**src/rtl/wb_unit_pkg.sv**
```systemverilog
// wb_unit_pkg: load encodings, queue entry type and load data alignment/extension.
package wb_unit_pkg;
    localparam int XLEN = 32;
    localparam logic [2:0] F3_LB  = 3'd0;
    localparam logic [2:0] F3_LH  = 3'd1;
    localparam logic [2:0] F3_LW  = 3'd2;
    localparam logic [2:0] F3_LBU = 3'd4;
    localparam logic [2:0] F3_LHU = 3'd5;

    typedef struct packed {
        logic [4:0] rd;
        logic [2:0] f3;
        logic [1:0] alo;
    } ld_ent_t;

    // LW and the undefined encodings fall through to the raw word.
    function automatic logic [XLEN-1:0] ld_extend(input logic [XLEN-1:0] w, input logic [2:0] f3,
                                                  input logic [1:0] alo);
        logic [7:0]  b;
        logic [15:0] h;
        b = w[{alo, 3'b000} +: 8];
        h = alo[1] ? w[31:16] : w[15:0];
        return f3 == F3_LB  ? {{24{b[7]}}, b} :
               f3 == F3_LBU ? {24'b0, b} :
               f3 == F3_LH  ? {{16{h[15]}}, h} :
               f3 == F3_LHU ? {16'b0, h} : w;
    endfunction
endpackage

```
**src/rtl/wb_unit_if.sv**
```systemverilog
// wb_unit_if: ALU, load issue, memory response and regfile write signals of the writeback stage.
interface wb_unit_if;
    import wb_unit_pkg::*;
    logic            clk_enable;
    logic            alu_valid;
    logic            alu_ready;
    logic [4:0]      alu_rd;
    logic [XLEN-1:0] alu_data;
    logic            ld_issue_valid;
    logic            ld_issue_ready;
    logic [4:0]      ld_issue_rd;
    logic [2:0]      ld_issue_f3;
    logic [1:0]      ld_issue_alo;
    logic            mem_rvalid;
    logic [XLEN-1:0] mem_rdata;
    logic            w_en;
    logic [4:0]      w_sel;
    logic [XLEN-1:0] w_data;
    logic [31:0]     ld_busy;
    logic            err_unexp;

    modport master (
        output clk_enable, alu_valid, alu_rd, alu_data, ld_issue_valid, ld_issue_rd,
               ld_issue_f3, ld_issue_alo, mem_rvalid, mem_rdata,
        input  alu_ready, ld_issue_ready, w_en, w_sel, w_data, ld_busy, err_unexp
    );
    modport slave (
        input  clk_enable, alu_valid, alu_rd, alu_data, ld_issue_valid, ld_issue_rd,
               ld_issue_f3, ld_issue_alo, mem_rvalid, mem_rdata,
        output alu_ready, ld_issue_ready, w_en, w_sel, w_data, ld_busy, err_unexp
    );
endinterface

```
**src/rtl/wb_unit_ld_pending_fifo.sv**
```systemverilog
// ld_pending_fifo: in-order outstanding-load queue exposing every slot plus its valid mask.
module ld_pending_fifo import wb_unit_pkg::*; #(
    parameter int DEPTH = 4
) (
    input  logic              clk,
    input  logic              rst,
    input  logic              push_i,
    input  logic              pop_i,
    input  ld_ent_t           din_i,
    output ld_ent_t           head_o,
    output logic              full_o,
    output logic              empty_o,
    output ld_ent_t           ent_o [DEPTH],
    output logic [DEPTH-1:0]  valid_o
);
    localparam int PW = $clog2(DEPTH);
    localparam int CW = PW + 1;

    ld_ent_t         mem_q [DEPTH];
    logic [PW-1:0]   rd_q, rd_d, wr_q, wr_d;
    logic [CW-1:0]   cnt_q, cnt_d;

    always_comb begin
        rd_d  = pop_i ? rd_q + 1'b1 : rd_q;
        wr_d  = push_i ? wr_q + 1'b1 : wr_q;
        cnt_d = cnt_q + CW'(push_i) - CW'(pop_i);
    end

    always_ff @(posedge clk) begin
        if (rst) begin
            rd_q  <= '0;
            wr_q  <= '0;
            cnt_q <= '0;
        end else begin
            rd_q  <= rd_d;
            wr_q  <= wr_d;
            cnt_q <= cnt_d;
        end
        if (!rst && push_i) mem_q[wr_q] <= din_i;
    end

    assign head_o  = mem_q[rd_q];
    assign full_o  = cnt_q == CW'(DEPTH);
    assign empty_o = cnt_q == '0;

    // A slot is live when its distance from the head is below the occupancy.
    for (genvar g = 0; g < DEPTH; g++) begin : g_slot
        logic [PW-1:0] off;
        assign off        = PW'(g) - rd_q;
        assign valid_o[g] = {1'b0, off} < cnt_q;
        assign ent_o[g]   = mem_q[g];
    end
endmodule

```
**src/rtl/wb_unit.sv**
```systemverilog
// wb_unit: writeback stage merging ALU results and in-order load responses into one
// registered regfile write, with a pending-load scoreboard for load-use stalls.
module wb_unit import wb_unit_pkg::*; #(
    parameter int LD_DEPTH = 4
) (
    input logic     clk,
    input logic     rst,
    wb_unit_if.slave bus
);
    ld_ent_t            head, push_ent;
    ld_ent_t            ents [LD_DEPTH];
    logic [LD_DEPTH-1:0] vld;
    logic               full, empty, push, pop, alu_fire;
    logic               w_en_q, w_en_d, err_q, err_d;
    logic [4:0]         w_sel_q, w_sel_d;
    logic [XLEN-1:0]    w_data_q, w_data_d;
    logic [31:0]        busy;

    assign push_ent = '{rd: bus.ld_issue_rd, f3: bus.ld_issue_f3, alo: bus.ld_issue_alo};
    assign bus.ld_issue_ready = bus.clk_enable & ~full;
    assign bus.alu_ready      = bus.clk_enable & ~bus.mem_rvalid;
    assign push     = bus.ld_issue_valid & bus.ld_issue_ready;
    assign pop      = bus.clk_enable & bus.mem_rvalid & ~empty;
    assign alu_fire = bus.alu_valid & bus.alu_ready;

    ld_pending_fifo #(.DEPTH(LD_DEPTH)) u_fifo (
        .clk     (clk),
        .rst     (rst),
        .push_i  (push),
        .pop_i   (pop),
        .din_i   (push_ent),
        .head_o  (head),
        .full_o  (full),
        .empty_o (empty),
        .ent_o   (ents),
        .valid_o (vld)
    );

    // Load responses win the write port; the ALU is held off via alu_ready.
    always_comb begin
        w_en_d   = pop ? head.rd != '0 : alu_fire & (bus.alu_rd != '0);
        w_sel_d  = pop ? head.rd : alu_fire ? bus.alu_rd : w_sel_q;
        w_data_d = pop ? ld_extend(bus.mem_rdata, head.f3, head.alo) :
                   alu_fire ? bus.alu_data : w_data_q;
        err_d    = err_q | (bus.clk_enable & bus.mem_rvalid & empty);
    end

    always_ff @(posedge clk) begin
        if (rst) begin
            w_en_q   <= 1'b0;
            w_sel_q  <= '0;
            w_data_q <= '0;
            err_q    <= 1'b0;
        end else if (bus.clk_enable) begin
            w_en_q   <= w_en_d;
            w_sel_q  <= w_sel_d;
            w_data_q <= w_data_d;
            err_q    <= err_d;
        end
    end

    // x0 never stalls issue, so its bit is forced low.
    always_comb begin
        busy = '0;
        for (int i = 0; i < LD_DEPTH; i++)
            if (vld[i]) busy[ents[i].rd] = 1'b1;
        busy[0] = 1'b0;
    end

    assign bus.w_en      = w_en_q;
    assign bus.w_sel     = w_sel_q;
    assign bus.w_data    = w_data_q;
    assign bus.err_unexp = err_q;
    assign bus.ld_busy   = busy;
endmodule

```
**src/flat_wrapper.sv**
```systemverilog
// flat-port wrapper written by rule: the top's interface ports become plain ports
module wb_unit_flat import wb_unit_pkg::*;
#(
    parameter int LD_DEPTH = 4
)
  (clk, rst, bus_clk_enable, bus_alu_valid, bus_alu_rd, bus_alu_data, bus_ld_issue_valid, bus_ld_issue_rd, bus_ld_issue_f3, bus_ld_issue_alo, bus_mem_rvalid, bus_mem_rdata, bus_alu_ready, bus_ld_issue_ready, bus_w_en, bus_w_sel, bus_w_data, bus_ld_busy, bus_err_unexp);
  wb_unit_if bus_i ();
  input logic clk;
  input logic rst;
  input wire logic [$bits(bus_i.clk_enable)-1:0] bus_clk_enable;
  input wire logic [$bits(bus_i.alu_valid)-1:0] bus_alu_valid;
  input wire logic [$bits(bus_i.alu_rd)-1:0] bus_alu_rd;
  input wire logic [$bits(bus_i.alu_data)-1:0] bus_alu_data;
  input wire logic [$bits(bus_i.ld_issue_valid)-1:0] bus_ld_issue_valid;
  input wire logic [$bits(bus_i.ld_issue_rd)-1:0] bus_ld_issue_rd;
  input wire logic [$bits(bus_i.ld_issue_f3)-1:0] bus_ld_issue_f3;
  input wire logic [$bits(bus_i.ld_issue_alo)-1:0] bus_ld_issue_alo;
  input wire logic [$bits(bus_i.mem_rvalid)-1:0] bus_mem_rvalid;
  input wire logic [$bits(bus_i.mem_rdata)-1:0] bus_mem_rdata;
  output wire logic [$bits(bus_i.alu_ready)-1:0] bus_alu_ready;
  output wire logic [$bits(bus_i.ld_issue_ready)-1:0] bus_ld_issue_ready;
  output wire logic [$bits(bus_i.w_en)-1:0] bus_w_en;
  output wire logic [$bits(bus_i.w_sel)-1:0] bus_w_sel;
  output wire logic [$bits(bus_i.w_data)-1:0] bus_w_data;
  output wire logic [$bits(bus_i.ld_busy)-1:0] bus_ld_busy;
  output wire logic [$bits(bus_i.err_unexp)-1:0] bus_err_unexp;
  assign bus_i.clk_enable = bus_clk_enable;
  assign bus_i.alu_valid = bus_alu_valid;
  assign bus_i.alu_rd = bus_alu_rd;
  assign bus_i.alu_data = bus_alu_data;
  assign bus_i.ld_issue_valid = bus_ld_issue_valid;
  assign bus_i.ld_issue_rd = bus_ld_issue_rd;
  assign bus_i.ld_issue_f3 = bus_ld_issue_f3;
  assign bus_i.ld_issue_alo = bus_ld_issue_alo;
  assign bus_i.mem_rvalid = bus_mem_rvalid;
  assign bus_i.mem_rdata = bus_mem_rdata;
  assign bus_alu_ready = bus_i.alu_ready;
  assign bus_ld_issue_ready = bus_i.ld_issue_ready;
  assign bus_w_en = bus_i.w_en;
  assign bus_w_sel = bus_i.w_sel;
  assign bus_w_data = bus_i.w_data;
  assign bus_ld_busy = bus_i.ld_busy;
  assign bus_err_unexp = bus_i.err_unexp;
  wb_unit #(.LD_DEPTH(LD_DEPTH)) u_core (.clk(clk), .rst(rst), .bus(bus_i));
endmodule
```
**config.mk**
```make
export PLATFORM = ihp-sg13g2
export DESIGN_NAME = wb_unit_flat
export DESIGN_NICKNAME = d
export VERILOG_FILES = /design/src/rtl/wb_unit_pkg.sv /design/src/rtl/wb_unit_if.sv /design/src/rtl/wb_unit_ld_pending_fifo.sv /design/src/rtl/wb_unit.sv /design/src/flat_wrapper.sv
export SDC_FILE = /design/constraint.sdc
export NUM_CORES = 1
export LEC_CHECK = 0
export BUFFER_PORTS_ARGS = -buffer_cell sg13g2_buf_2
export CAP_MARGIN = 20
export CORE_ASPECT_RATIO = 2
export CORE_MARGIN = 24
export CORE_UTILIZATION = 40
export CTS_CLUSTER_DIAMETER = 120
export DETAILED_ROUTE_END_ITERATION = 7
export SLEW_MARGIN = 20
export SYNTH_ARGS = -nofsm -noshare
export SYNTH_HDL_FRONTEND = slang
export SYNTH_SLANG_ARGS = --single-unit
```
**constraint.sdc**
```tcl
create_clock -name clk -period 4.6 [get_ports clk]
set_clock_uncertainty 0.1 [all_clocks]
set_input_delay 0.92 -clock clk [delete_from_list [all_inputs] [get_ports clk]]
set_output_delay 0.92 -clock clk [all_outputs]
set_load 0.01 [all_outputs]
```
**ihp-sg13g2_excerpts/config.mk**
```make
# From ihp-sg13g2/config.mk (excerpt)
# A value set with ?= is a default, which the design's own settings replace.
export DONT_USE_CELLS += \
sg13g2_lgcp_1 \
sg13g2_sighold \
sg13g2_slgcp_1 \
sg13g2_dfrbp_2
export CORE_MARGIN ?= 17.5
export PLACE_DENSITY ?= 0.65
export MIN_ROUTING_LAYER    ?= Metal2
export MAX_ROUTING_LAYER    ?= Metal5
```
**ihp-sg13g2_excerpts/tech.lef**
```lef
# From ihp-sg13g2/lef/sg13g2_tech.lef (excerpt)
LAYER Metal2
  TYPE ROUTING ;
  DIRECTION VERTICAL ;
  PITCH 0.48 ;
  WIDTH 0.20 ;
END Metal2
LAYER Metal3
  TYPE ROUTING ;
  DIRECTION HORIZONTAL ;
  PITCH 0.42 ;
  WIDTH 0.20 ;
END Metal3
LAYER Metal4
  TYPE ROUTING ;
  DIRECTION VERTICAL ;
  PITCH 0.48 ;
  WIDTH 0.20 ;
END Metal4
LAYER Metal5
  TYPE ROUTING ;
  DIRECTION HORIZONTAL ;
  PITCH 0.42 ;
  WIDTH 0.20 ;
END Metal5
# From ihp-sg13g2/lef/sg13g2_stdcell.lef (excerpt)
SITE CoreSite
  CLASS CORE ;
  SIZE 0.48 BY 3.78 ;
END CoreSite
```
**ihp-sg13g2_excerpts/setRC.tcl**
```tcl
# From ihp-sg13g2/setRC.tcl (excerpt)
# Resistance in kohm and capacitance in pF, per um of wire. Final timing uses extracted values instead.
set_layer_rc -layer Metal2 -resistance 2.53519E-03 -capacitance 1.69121E-04
set_layer_rc -layer Metal3 -resistance 1.54329E-03 -capacitance 1.82832E-04
set_layer_rc -layer Metal4 -resistance 6.31424E-04 -capacitance 1.66454E-04
set_layer_rc -layer Metal5 -resistance 6.84051E-04 -capacitance 8.57431E-05
set_wire_rc -signal -resistance 2.07259E-03 -capacitance 1.73072E-04
set_wire_rc -clock -resistance 2.48603E-03 -capacitance 1.44812E-04
```
**ihp-sg13g2_excerpts/cells.lib**
```liberty
/* An excerpt, not the whole library; the values are those that the flow read. It holds, for a
   selection of cell families, the type with the most total area after synthesis of run 1. It also
   covers part of the worst setup path after synthesis of run 1. Some of that path's arcs have their
   delay table, with only the index points near the path's slews and loads. Everything else is left
   out. */
/* ihp-sg13g2/lib/sg13g2_stdcell_typ_1p20V_25C.lib */
library (sg13g2_stdcell_typ_1p20V_25C) {
  delay_model : table_lookup;
  capacitive_load_unit (1,pf);
  leakage_power_unit : "1pW";
  time_unit : "1ns";
  voltage_unit : "1V";
  nom_temperature : 25;
  nom_voltage : 1.2;
  operating_conditions (sg13g2_stdcell_typ_1p20V_25C) {
    process : 1;
    temperature : 25;
    voltage : 1.2;
  }
  lu_table_template (TIMING_DELAY_7x7ds1) {
    variable_1 : input_net_transition;
    variable_2 : total_output_net_capacitance;
  }
  cell (sg13g2_a221oi_1) {
    area : 14.5152;
    cell_leakage_power : 157.856;
    pin (Y) {
      direction : "output";
      function : "!((A1*A2)+(B1*B2)+C1)";
    }
    pin (A1) {
      direction : "input";
      capacitance : 0.00296655;
    }
    pin (A2) {
      direction : "input";
      capacitance : 0.00300247;
    }
    pin (B1) {
      direction : "input";
      capacitance : 0.00292453;
    }
    pin (B2) {
      direction : "input";
      capacitance : 0.00302059;
    }
    pin (C1) {
      direction : "input";
      capacitance : 0.0028559;
    }
  }
  cell (sg13g2_dfrbpq_1) {
    area : 48.9888;
    cell_leakage_power : 510.516;
    pin (Q) {
      direction : "output";
      function : "IQ";
    }
    pin (CLK) {
      direction : "input";
      capacitance : 0.00276968;
    }
    pin (D) {
      direction : "input";
      capacitance : 0.00141962;
    }
    pin (RESET_B) {
      direction : "input";
      capacitance : 0.00508666;
    }
    ff (IQ,IQN) {
      clear : "RESET_B'";
      clocked_on : "CLK";
      next_state : "D";
    }
  }
  cell (sg13g2_mux2_1) {
    area : 18.144;
    cell_leakage_power : 246.339;
    pin (X) {
      direction : "output";
      function : "(!S*A0)+(S*A1)";
    }
    pin (A0) {
      direction : "input";
      capacitance : 0.00278055;
    }
    pin (A1) {
      direction : "input";
      capacitance : 0.00288461;
    }
    pin (S) {
      direction : "input";
      capacitance : 0.00505031;
    }
  }
  cell (sg13g2_nor2b_1) {
    area : 9.072;
    pin (Y) {
      direction : "output";
      function : "!(A+!B_N)";
      timing () {
        related_pin : "B_N";
        timing_sense : positive_unate;
        timing_type : combinational;
        cell_rise (TIMING_DELAY_7x7ds1) {
          index_1 ("0.0186, 0.0966, 0.174");
          index_2 ("0.001, 0.0234");
          values ( \
            "0.0718906, 0.203199", \
            "0.105429, 0.236985", \
            "0.126989, 0.258726" \
          );
        }
      }
    }
    pin (A) {
      direction : "input";
      capacitance : 0.00292348;
    }
    pin (B_N) {
      direction : "input";
      capacitance : 0.00226593;
    }
  }
  cell (sg13g2_o21ai_1) {
    area : 9.072;
    cell_leakage_power : 126.64;
    pin (Y) {
      direction : "output";
      function : "!((A1+A2)*B1)";
    }
    pin (A1) {
      direction : "input";
      capacitance : 0.00337155;
    }
    pin (A2) {
      direction : "input";
      capacitance : 0.0033406;
    }
    pin (B1) {
      direction : "input";
      capacitance : 0.00320963;
    }
  }
}
```
Cells and area after synthesis of run 1, for the excerpt's cell types --
Cells by type:
- dfrbpq_1 | count 88, area 4311.0 um^2
- a221oi_1 | count 55, area 798.3 um^2
- mux2_1 | count 39, area 707.6 um^2
- o21ai_1 | count 55, area 499.0 um^2
- nor2b_1 | count 21, area 190.5 um^2
- other types (31) | count 397, area 4199.8 um^2
- all cells | count 655, area 10706.2 um^2

Cell delays on the worst setup path before layout of run 1 --
Ideal clock, no wire load.
Launch: path type in2out, arrival at the input port 0.9200 ns
Arc by arc:
- nor2b_1 | arc B_N -> Y, transitions rise -> rise, input transition 0.0000 ns, fanout 3, load 0.0157 pF, arc delay 0.1499 ns
At the end point: data arrival time 1.0699 ns, required time 3.5800 ns, slack 2.5101 ns

==> results.cfg, run 1 <==
[sta]
relSlewSlack_pct = 57.6
hold_viol_final = 0
rsz0062_at_grt = no
fmax_ghz = 0.337
setup_tns_ps = 0
drv_fanout = 1
post-route-min-period_ps = 2970
holdWs_ps = 188
final.setup.worst_slack_ps = 1630
setup_viol = 0
drv_slew = 0
fin_crit_sh_pct = 64.5
worst_pin_slew_ps = 1060

[synthesis]
ys_ff_latch = 88
yosysUniqueCellTypes = 36
synth_largest_area_cell = dfrbpq_1
synthTopCellsByArea = dfrbpq_1 40%, a221oi_1 7.5%, mux2_1 6.6%
avgSynthCellArea_um2 = 16.3
yosys_warnings = 1
netlist.area_leader.share_pct = 40.3
synth_cells = 655
yosysSeqAreaShare_pct = 40.3
syn_area_um2 = 10700

[hold_path]
min_path_type = reg -> reg
hold-path-cell-count = 2

[worst_setup_path]
cpMostUsedCell = o21ai_1
reg2reg_from = u_core.u_fifo.cnt_q[0]$_SDFF_PP0_
reg2reg_depth = 7
worstPathRequired_ps = 3580
cp-start-kind = flip-flop
worst-setup-path-type = reg -> out
crit_start = u_core.u_fifo.rd_q[0]$_SDFFE_PP0P_
worst_path_max_delay_cell = o21ai_1
endpoint_kind = output port
path_cells = a22oi_1 -> o21ai_1 -> nand2_1 -> nor4_1 -> a221oi_1 -> o21ai_1 -> buf_2
r2r_end = u_core.u_fifo.mem_q[0][6]$_DFFE_PP_
r2r_setup_slack_ps = 2370
worstSetupEndpoint = bus_ld_busy[18]
cp_slowest_stage_delay_ps = 380
arrival_ps = 1950
cp_max_fo = 7

[cells_and_area]
seq_area_um2 = 4310
stdcell_area_um2 = 13300
num_antenna_cells = 0
multi_input_area_um2 = 5700
drive_gt1_share_pct = 19.9
final_util_pct = 50.7
mostFrequentLayoutCell = buf_2
area_growth_syn_to_layout_pct = 24.1
mostFrequentLayoutCells = 156 x buf_2, 88 x dfrbpq_1, 88 x tiehi
fin_nets = 987
nFillCells = 1603

[floorplan]
start_util_pct = 40.8
die_w_um = 164
rows = 60
dieArea_um2 = 45700
io-pin-count = 158
core_um2 = 26200
dieHeight_um = 279
taps = 0

[place]
place_hpwl_um = 25400
place_ws_ps = 1780
post_dp_cell_area_um2 = 12500
io_buffers = 156
place_congestion = 0.590

[clock_network]
clkSinkCount = 88
numCtsBuffers = 17
cts_root_buf = buf_8
clockBufferDepth = 2
clk_pin_slew_ps = 30
cts_tree = built
cts_hold_buf = 0
cts_resized = 0
clkLatencyLatePin_ps = 290
htree_levels = 4
postCtsSetupBuffers = 0

[grt]
grt_pass1_vias = 5739
grt_max_degree = 17
overflow = 0
gr-usage-all-layers_pct = 8.68
grt_antenna_before_repair = 0
grt_pass1_wl_um = 42700

[detailed_routing]
vias = 5839
dr.first_iter.drc_count = 522
drc = 0
drt-pass1-iter-count = 5
wl_per_cell_um = 32.9
routed_wl_um = 29800
ant_nets = 0
vias_per_cell = 6.43

[pwr]
pwr-share-clk_pct = 30.9
vdd_drop_max_mv = 3.46
powerDensity_nw_per_um2 = 187
seq_power_share_pct = 49.6
internal-power_mw = 1.93
power_leakage_nw = 867
switchingPower_mw = 0.564
pwr-share-comb_pct = 19.5
p_sw_share_pct = 22.7

[status]
violations = max-fanout violations
status = finished with violations

[job]
drv_cap = 0
-- worst max-delay path: cells and delay by family, from the launching register on --
kind                   cells  cell delay, ps
AOI/OAI and AO/OA          4             670
and+or+nand+nor            2             600
buffers and inverters      1             120
DFF                        1             260
-- flip-flops by register name, indices dropped and copies added (netlist names), named ones only --
name,count
u_core.u_fifo.cnt_q,3
u_core.u_fifo.wr_q,2
u_core.u_fifo.mem_q,40
u_core.bus.w_data,32
u_core.bus.w_sel,5
u_core.u_fifo.rd_q,2
u_core.bus.err_unexp,1
u_core.bus.w_en,1
-- through the flow --
step | total power, mW | cells
after global placement | 1.72 | 883
after floorplan | 1.57 | 742
final | 2.49 | 908
after CTS | 2.50 | 908
after detailed placement | 1.73 | 883
after global routing | 2.58 | 908
-- kinds of logic (layout without fill, tap and decap cells) --
group	Yosys count	count (layout)	synth area share, %
AOI/OAI and AO/OA	157	157	17.0
xor gates and xnor gates	8	8	1.08
buffers and inverters	77	243	6.41
DFF	88	88	40.3
muxes	59	59	13.4
other	2	89	0.136
and+or+nand+nor	264	264	21.7
-- routing by layer --
metal	global-route usage, %	vias to the layer above	part of all wire, %	wire length [um]
Metal4	1.82	4	9.8	2940
Metal3	12.0	280	41	12200
Metal2	22.2	2673	49	14700
Metal1	-	2882	-	-
Metal5	0	-	0.017	5
-- area by class of cell --
class | instances | area share [%]
Multi-Input combinational cell | 488 | 42.9
Timing Repair Buffer | 206 | 13.4
Clock buffer | 17 | 5.64
Tie cell | 89 | 4.86
Inverter | 12 | 0.492
Sequential cell | 88 | 32.4
Clock inverter | 8 | 0.328
-- power by group through the flow --
stage	registers [mW]	clock network [mW]	logic (mW)
finish	1.24	0.769	0.487
global route	1.25	0.809	0.527
CTS	1.24	0.782	0.483
detailed placement	1.24	0	0.481
global placement	1.24	0	0.480
floorplan	1.22	0	0.355
-- cell usage after synthesis, drive strengths merged --
cell type	instances
nand2b	38
nor3	13
and4	3
a221oi	55
inv	12
or4	1
or3	5
nor4	19
o21ai	55
and3	3
or2	18
nor2	59
mux4	18
nor2b	21
a21oi	17
a21o	16
xnor2	8
nand3b	4
nand3	15
tielo	1
and2	23
dfrbpq	88
buf	65
a22oi	14
nand2	42
mux2	41
tiehi	1
-- worst min-delay path by stage --
stage / from / end
5_1_grt: u_core.bus.w_sel[0]$_SDFFE_PP0P_ / u_core.bus.w_sel[0]$_SDFFE_PP0P_
2_1_floorplan: u_core.bus.err_unexp$_SDFFE_PP0P_ / u_core.bus.err_unexp$_SDFFE_PP0P_
4_1_cts: u_core.bus.w_sel[0]$_SDFFE_PP0P_ / u_core.bus.w_sel[0]$_SDFFE_PP0P_
3_3_place_gp: u_core.bus.w_sel[3]$_SDFFE_PP0P_ / u_core.bus.w_sel[3]$_SDFFE_PP0P_
3_5_place_dp: u_core.bus.err_unexp$_SDFFE_PP0P_ / u_core.bus.err_unexp$_SDFFE_PP0P_
6_report: u_core.bus.err_unexp$_SDFFE_PP0P_ / u_core.bus.err_unexp$_SDFFE_PP0P_
Power figures use the tool's default switching activity.
==> run 2: changes to the inputs <==
==> constraint.sdc (replaced) <==
create_clock -name clk -period 2.5 [get_ports clk]
set_clock_uncertainty 0.1 [all_clocks]
set_input_delay 0.5 -clock clk [delete_from_list [all_inputs] [get_ports clk]]
set_output_delay 0.5 -clock clk [all_outputs]
set_load 0.01 [all_outputs]
==> results.cfg, run 2 (synthesized netlist as in run 1, its figures left out) <==
[status]
status = finished with violations
violations = max-fanout violations

[sta]
drv_fanout = 1
relSlewSlack_pct = 81.7
post-route-min-period_ps = 2340
drv_slew = 0
hold_viol_final = 0
setup_viol = 0
fin_crit_sh_pct = 93.6
final.setup.worst_slack_ps = 160
setup_tns_ps = 0
worst_pin_slew_ps = 460
rsz0062_at_grt = no
fmax_ghz = 0.427

[cells_and_area]
top_register = u_core.u_fifo.mem_q
fin_nets = 999
final_util_pct = 51.0
finalNonFillerCells = 920
mostFrequentLayoutCells = 157 x buf_2, 88 x dfrbpq_1, 88 x tiehi
mostFrequentLayoutCell = buf_2
largest_reg_flops = 40
area_growth_syn_to_layout_pct = 25.0
num_antenna_cells = 0
nFillCells = 1593
drive_gt1_share_pct = 19.9

[worst_setup_path]
cp_max_fo = 7
arrival_ps = 1740
reg2reg_depth = 7
worstPathRequired_ps = 1900
endpoint_kind = output port
cp-start-kind = flip-flop
worstSetupEndpoint = bus_ld_busy[10]
crit_start = u_core.u_fifo.rd_q[0]$_SDFFE_PP0P_
r2r_end = u_core.bus.w_data[19]$_SDFFE_PP0P_
r2r_setup_slack_ps = 610
worst-setup-path-type = reg -> out

[detailed_routing]
vias_per_cell = 6.50
routed_wl_um = 31000
drt-pass1-iter-count = 4
drc = 0
dr.first_iter.drc_count = 564
wl_per_cell_um = 33.7
vias = 5982
ant_nets = 0

[clock_network]
clkLatencyLatePin_ps = 300
numCtsBuffers = 17
cts_resized = 0
cts_tree = built
clockBufferDepth = 2
clk_pin_slew_ps = 30
htree_levels = 4
clkSinkCount = 88
cts_root_buf = buf_8

[grt]
grt_pass1_vias = 5801
overflow = 0
gr-usage-all-layers_pct = 8.95
grt_pass1_wl_um = 44000
grt_antenna_before_repair = 0
grt_max_degree = 17

[hold_path]
min_path_type = reg -> reg
hold-path-cell-count = 2
hold_start = u_core.bus.err_unexp$_SDFFE_PP0P_

[floorplan]
io-pin-count = 158
rows = 60
dieHeight_um = 279
dieArea_um2 = 45700
core_um2 = 26200
die_w_um = 164
taps = 0
start_util_pct = 40.8

[place]
place_congestion = 0.713
placedCellCount = 893
place_hpwl_um = 26200
place_ws_ps = 424
io_buffers = 156

[pwr]
vdd_drop_max_mv = 6.83
power_leakage_nw = 859
powerDensity_nw_per_um2 = 344

[job]
drv_cap = 0
[run 2: cell count changes in the layout (fill, tap and decap cells not counted)]
cell	change
buf_4	+1
buf_2	+1
buf_1	+10
[run 2: report_power, final]
part           internal [mW]  switching [mW]
combinational          0.417           0.493
clock                  0.967           0.451
sequential              2.16           0.113
[run 2: worst min path at each step]
stage                                                endpoint  slack [ps]
final                       u_core.bus.err_unexp$_SDFFE_PP0P_         200
after global routing      u_core.u_fifo.mem_q[1][0]$_DFFE_PP_         230
after CTS                   u_core.bus.err_unexp$_SDFFE_PP0P_         200
after detailed placement    u_core.bus.err_unexp$_SDFFE_PP0P_         190
after global placement       u_core.bus.w_sel[3]$_SDFFE_PP0P_         190
after floorplan             u_core.bus.err_unexp$_SDFFE_PP0P_         190
[run 2: stage by stage]
step / area [um2] / hold slack (ps) / power [mW]
2_1_floorplan: 11300 / 187 / 2.89
3_3_place_gp: 12600 / 191 / 3.18
3_5_place_dp: 12600 / 190 / 3.19
4_1_cts: 13400 / 202 / 4.61
5_1_grt: 13400 / 229 / 4.77
6_report: 13400 / 195 / 4.60
[run 2: area by class of cell]
type,count,area (um2),area share [%]
flip-flops and latches,88,4310,32.2
multi-input cells,488,5700,42.6
clock buffers,17,749,5.60
clock inverters,8,43.5,0.325
tie cells,89,646,4.83
repair buffers,218,1870,14.0
inverters,12,65.3,0.488
[run 2: layer usage]
layer / wire, um / GRT usage, % / vias to the layer above / share of wire (%)
Metal5: 30 / 0 / - / 0.097
Metal3: 12400 / 11.8 / 343 / 40
Metal4: 3450 / 1.82 / 14 / 11
Metal2: 15200 / 23.7 / 2721 / 49
Metal1: - / - / 2904 / -
[run 2: critical path: stages (launching register included)]
cell and delay (ps):
dfrbpq_1 240, o21ai_1 160, a221oi_1 130, o21ai_1 380, nor2_1 180, a221oi_1 180
o21ai_1 80, buf_2 100
[run 2: repair_timing]
item                       CTS  global route
hold buffers                 0             0
setup endpoints to repair    0             2
setup buffers                0             2
hold endpoints to repair     0             0
==> run 3: changes to the inputs <==
--- a/config.mk
+++ b/config.mk
@@ -9,9 +9,10 @@
 export CAP_MARGIN = 20
 export CORE_ASPECT_RATIO = 2
 export CORE_MARGIN = 24
-export CORE_UTILIZATION = 40
+export CORE_UTILIZATION = 50
 export CTS_CLUSTER_DIAMETER = 120
 export DETAILED_ROUTE_END_ITERATION = 7
+export PLACE_DENSITY = 0.78
 export SLEW_MARGIN = 20
 export SYNTH_ARGS = -nofsm -noshare
 export SYNTH_HDL_FRONTEND = slang
==> results.cfg, run 3 (synthesized netlist as in run 1, its figures left out) <==
[grt]
grt_pass1_wl_um = 44500
grt_pass1_vias = 5978
gr-usage-all-layers_pct = 10.4
overflow = 0
grt_max_degree = 17
grt_antenna_before_repair = 0

[pwr]
vdd_drop_max_mv = 14.9
power_leakage_nw = 566
powerDensity_nw_per_um2 = 343

[cells_and_area]
stdcell_area_um2 = 13400
mostFrequentLayoutCell = buf_2
fin_nets = 999
area_growth_syn_to_layout_pct = 25.1
mostFrequentLayoutCells = 158 x buf_2, 88 x dfrbpq_1, 88 x tiehi
drive_gt1_share_pct = 20.1
largest_reg_flops = 40
num_antenna_cells = 0
top_register = u_core.u_fifo.mem_q

[clock_network]
clockBufferDepth = 2
htree_levels = 4
cts_tree = built
cts_root_buf = buf_8
clk_pin_slew_ps = 30
numCtsBuffers = 17
clkSinkCount = 88
clkLatencyLatePin_ps = 300

[sta]
rsz0062_at_grt = no
holdWs_ps = 197
relSlewSlack_pct = 83.3
drv_fanout = 1
drv_slew = 0
setup_tns_ps = 0
worst_pin_slew_ps = 419
fmax_ghz = 0.421
final.setup.worst_slack_ps = 124
post-route-min-period_ps = 2380
setup_viol = 0
fin_crit_sh_pct = 95.1
hold_viol_final = 0

[detailed_routing]
vias_per_cell = 6.75
routed_wl_um = 30300
wl_per_cell_um = 32.9
vias = 6212
drc = 0
drt-pass1-iter-count = 5
dr.first_iter.drc_count = 547
ant_nets = 0

[floorplan]
taps = 0
start_util_pct = 50.8
dieHeight_um = 255
dieArea_um2 = 38600
core_um2 = 21100
rows = 54
die_w_um = 151
io-pin-count = 158

[status]
violations = max-fanout violations
status = finished with violations

[place]
place_ws_ps = 392
place_congestion = 0.645
place_hpwl_um = 25400
post_dp_cell_area_um2 = 12500
io_buffers = 156

[worst_setup_path]
endpoint_kind = output port
cp-start-kind = flip-flop
worst-setup-path-type = reg -> out
cp_max_fo = 8
arrival_ps = 1780
worstPathRequired_ps = 1900

[job]
drv_cap = 0

[hold_path]
min_path_type = reg -> reg
run 3: cell types whose count changed in the layout (fill, tap and decap cells not counted):
| cell | previous run | this run |
|---|---|---|
| buf_1 | 60 | 59 |
| nand2_2 | 2 | 3 |
| nand2_1 | 40 | 39 |
| buf_2 | 157 | 158 |
run 3: final cells by class:
class	instances	area (um2)
multi-input cells	488	5700
clock buffers	17	749
tie cells	89	646
fillers	1053	7670
clock inverters	8	43.5
repair buffers	218	1880
inverters	12	65.3
flip-flops and latches	88	4310
run 3: through the flow:
stage	util, %	power (mW)	cells
6_report	63.6	4.59	920
5_1_grt	63.6	4.74	920
4_1_cts	63.3	4.59	915
3_5_place_dp	59.6	3.17	890
3_3_place_gp	59.6	3.14	890
2_1_floorplan	-	2.89	742
run 3: path summary, 6_finish.rpt:
kind | cells past startpoint | slack, ps | start | end
max | 9 | 120 | u_core.u_fifo.cnt_q[0]$_SDFF_PP0_ | bus_ld_busy[11]
min | 2 | 200 | u_core.bus.err_unexp$_SDFFE_PP0P_ | u_core.bus.err_unexp$_SDFFE_PP0P_
max reg2reg | 7 | 440 | flip-flop | u_core.bus.w_data[26]$_SDFFE_PP0P_
min reg2reg | 2 | 200 | u_core.bus.err_unexp$_SDFFE_PP0P_ | u_core.bus.err_unexp$_SDFFE_PP0P_
run 3: metal layers:
layer	global-route usage, %	up-vias	wire length [um]
Metal3	14.0	421	12000
Metal5	0	-	29
Metal2	27.0	2875	14700
Metal1	-	2908	-
Metal4	2.60	8	3510
run 3: what timing repair did:
item                                    in CTS  in global routing
setup buffers                                0                  5
hold buffers                                 0                  0
resized for setup                            0                  2
endpoints found under the hold margin        0                  0
endpoints found under the setup margin       0                 13
run 3: report_power, final:
group          total, mW  internal, mW  switching (mW)
Clock               1.41         0.966           0.443
Combinational      0.905         0.416           0.489
Sequential          2.27          2.16           0.111
Total               4.59          3.55            1.04
run 3: worst max-delay path: stages (launching register included):
cell and delay, ps:
dfrbpq_1 200, buf_1 150, inv_1 90, a221oi_1 230, o21ai_1 200, buf_2 170, nand2b_1 160, or2_1 150
nand3_1 40, buf_2 90
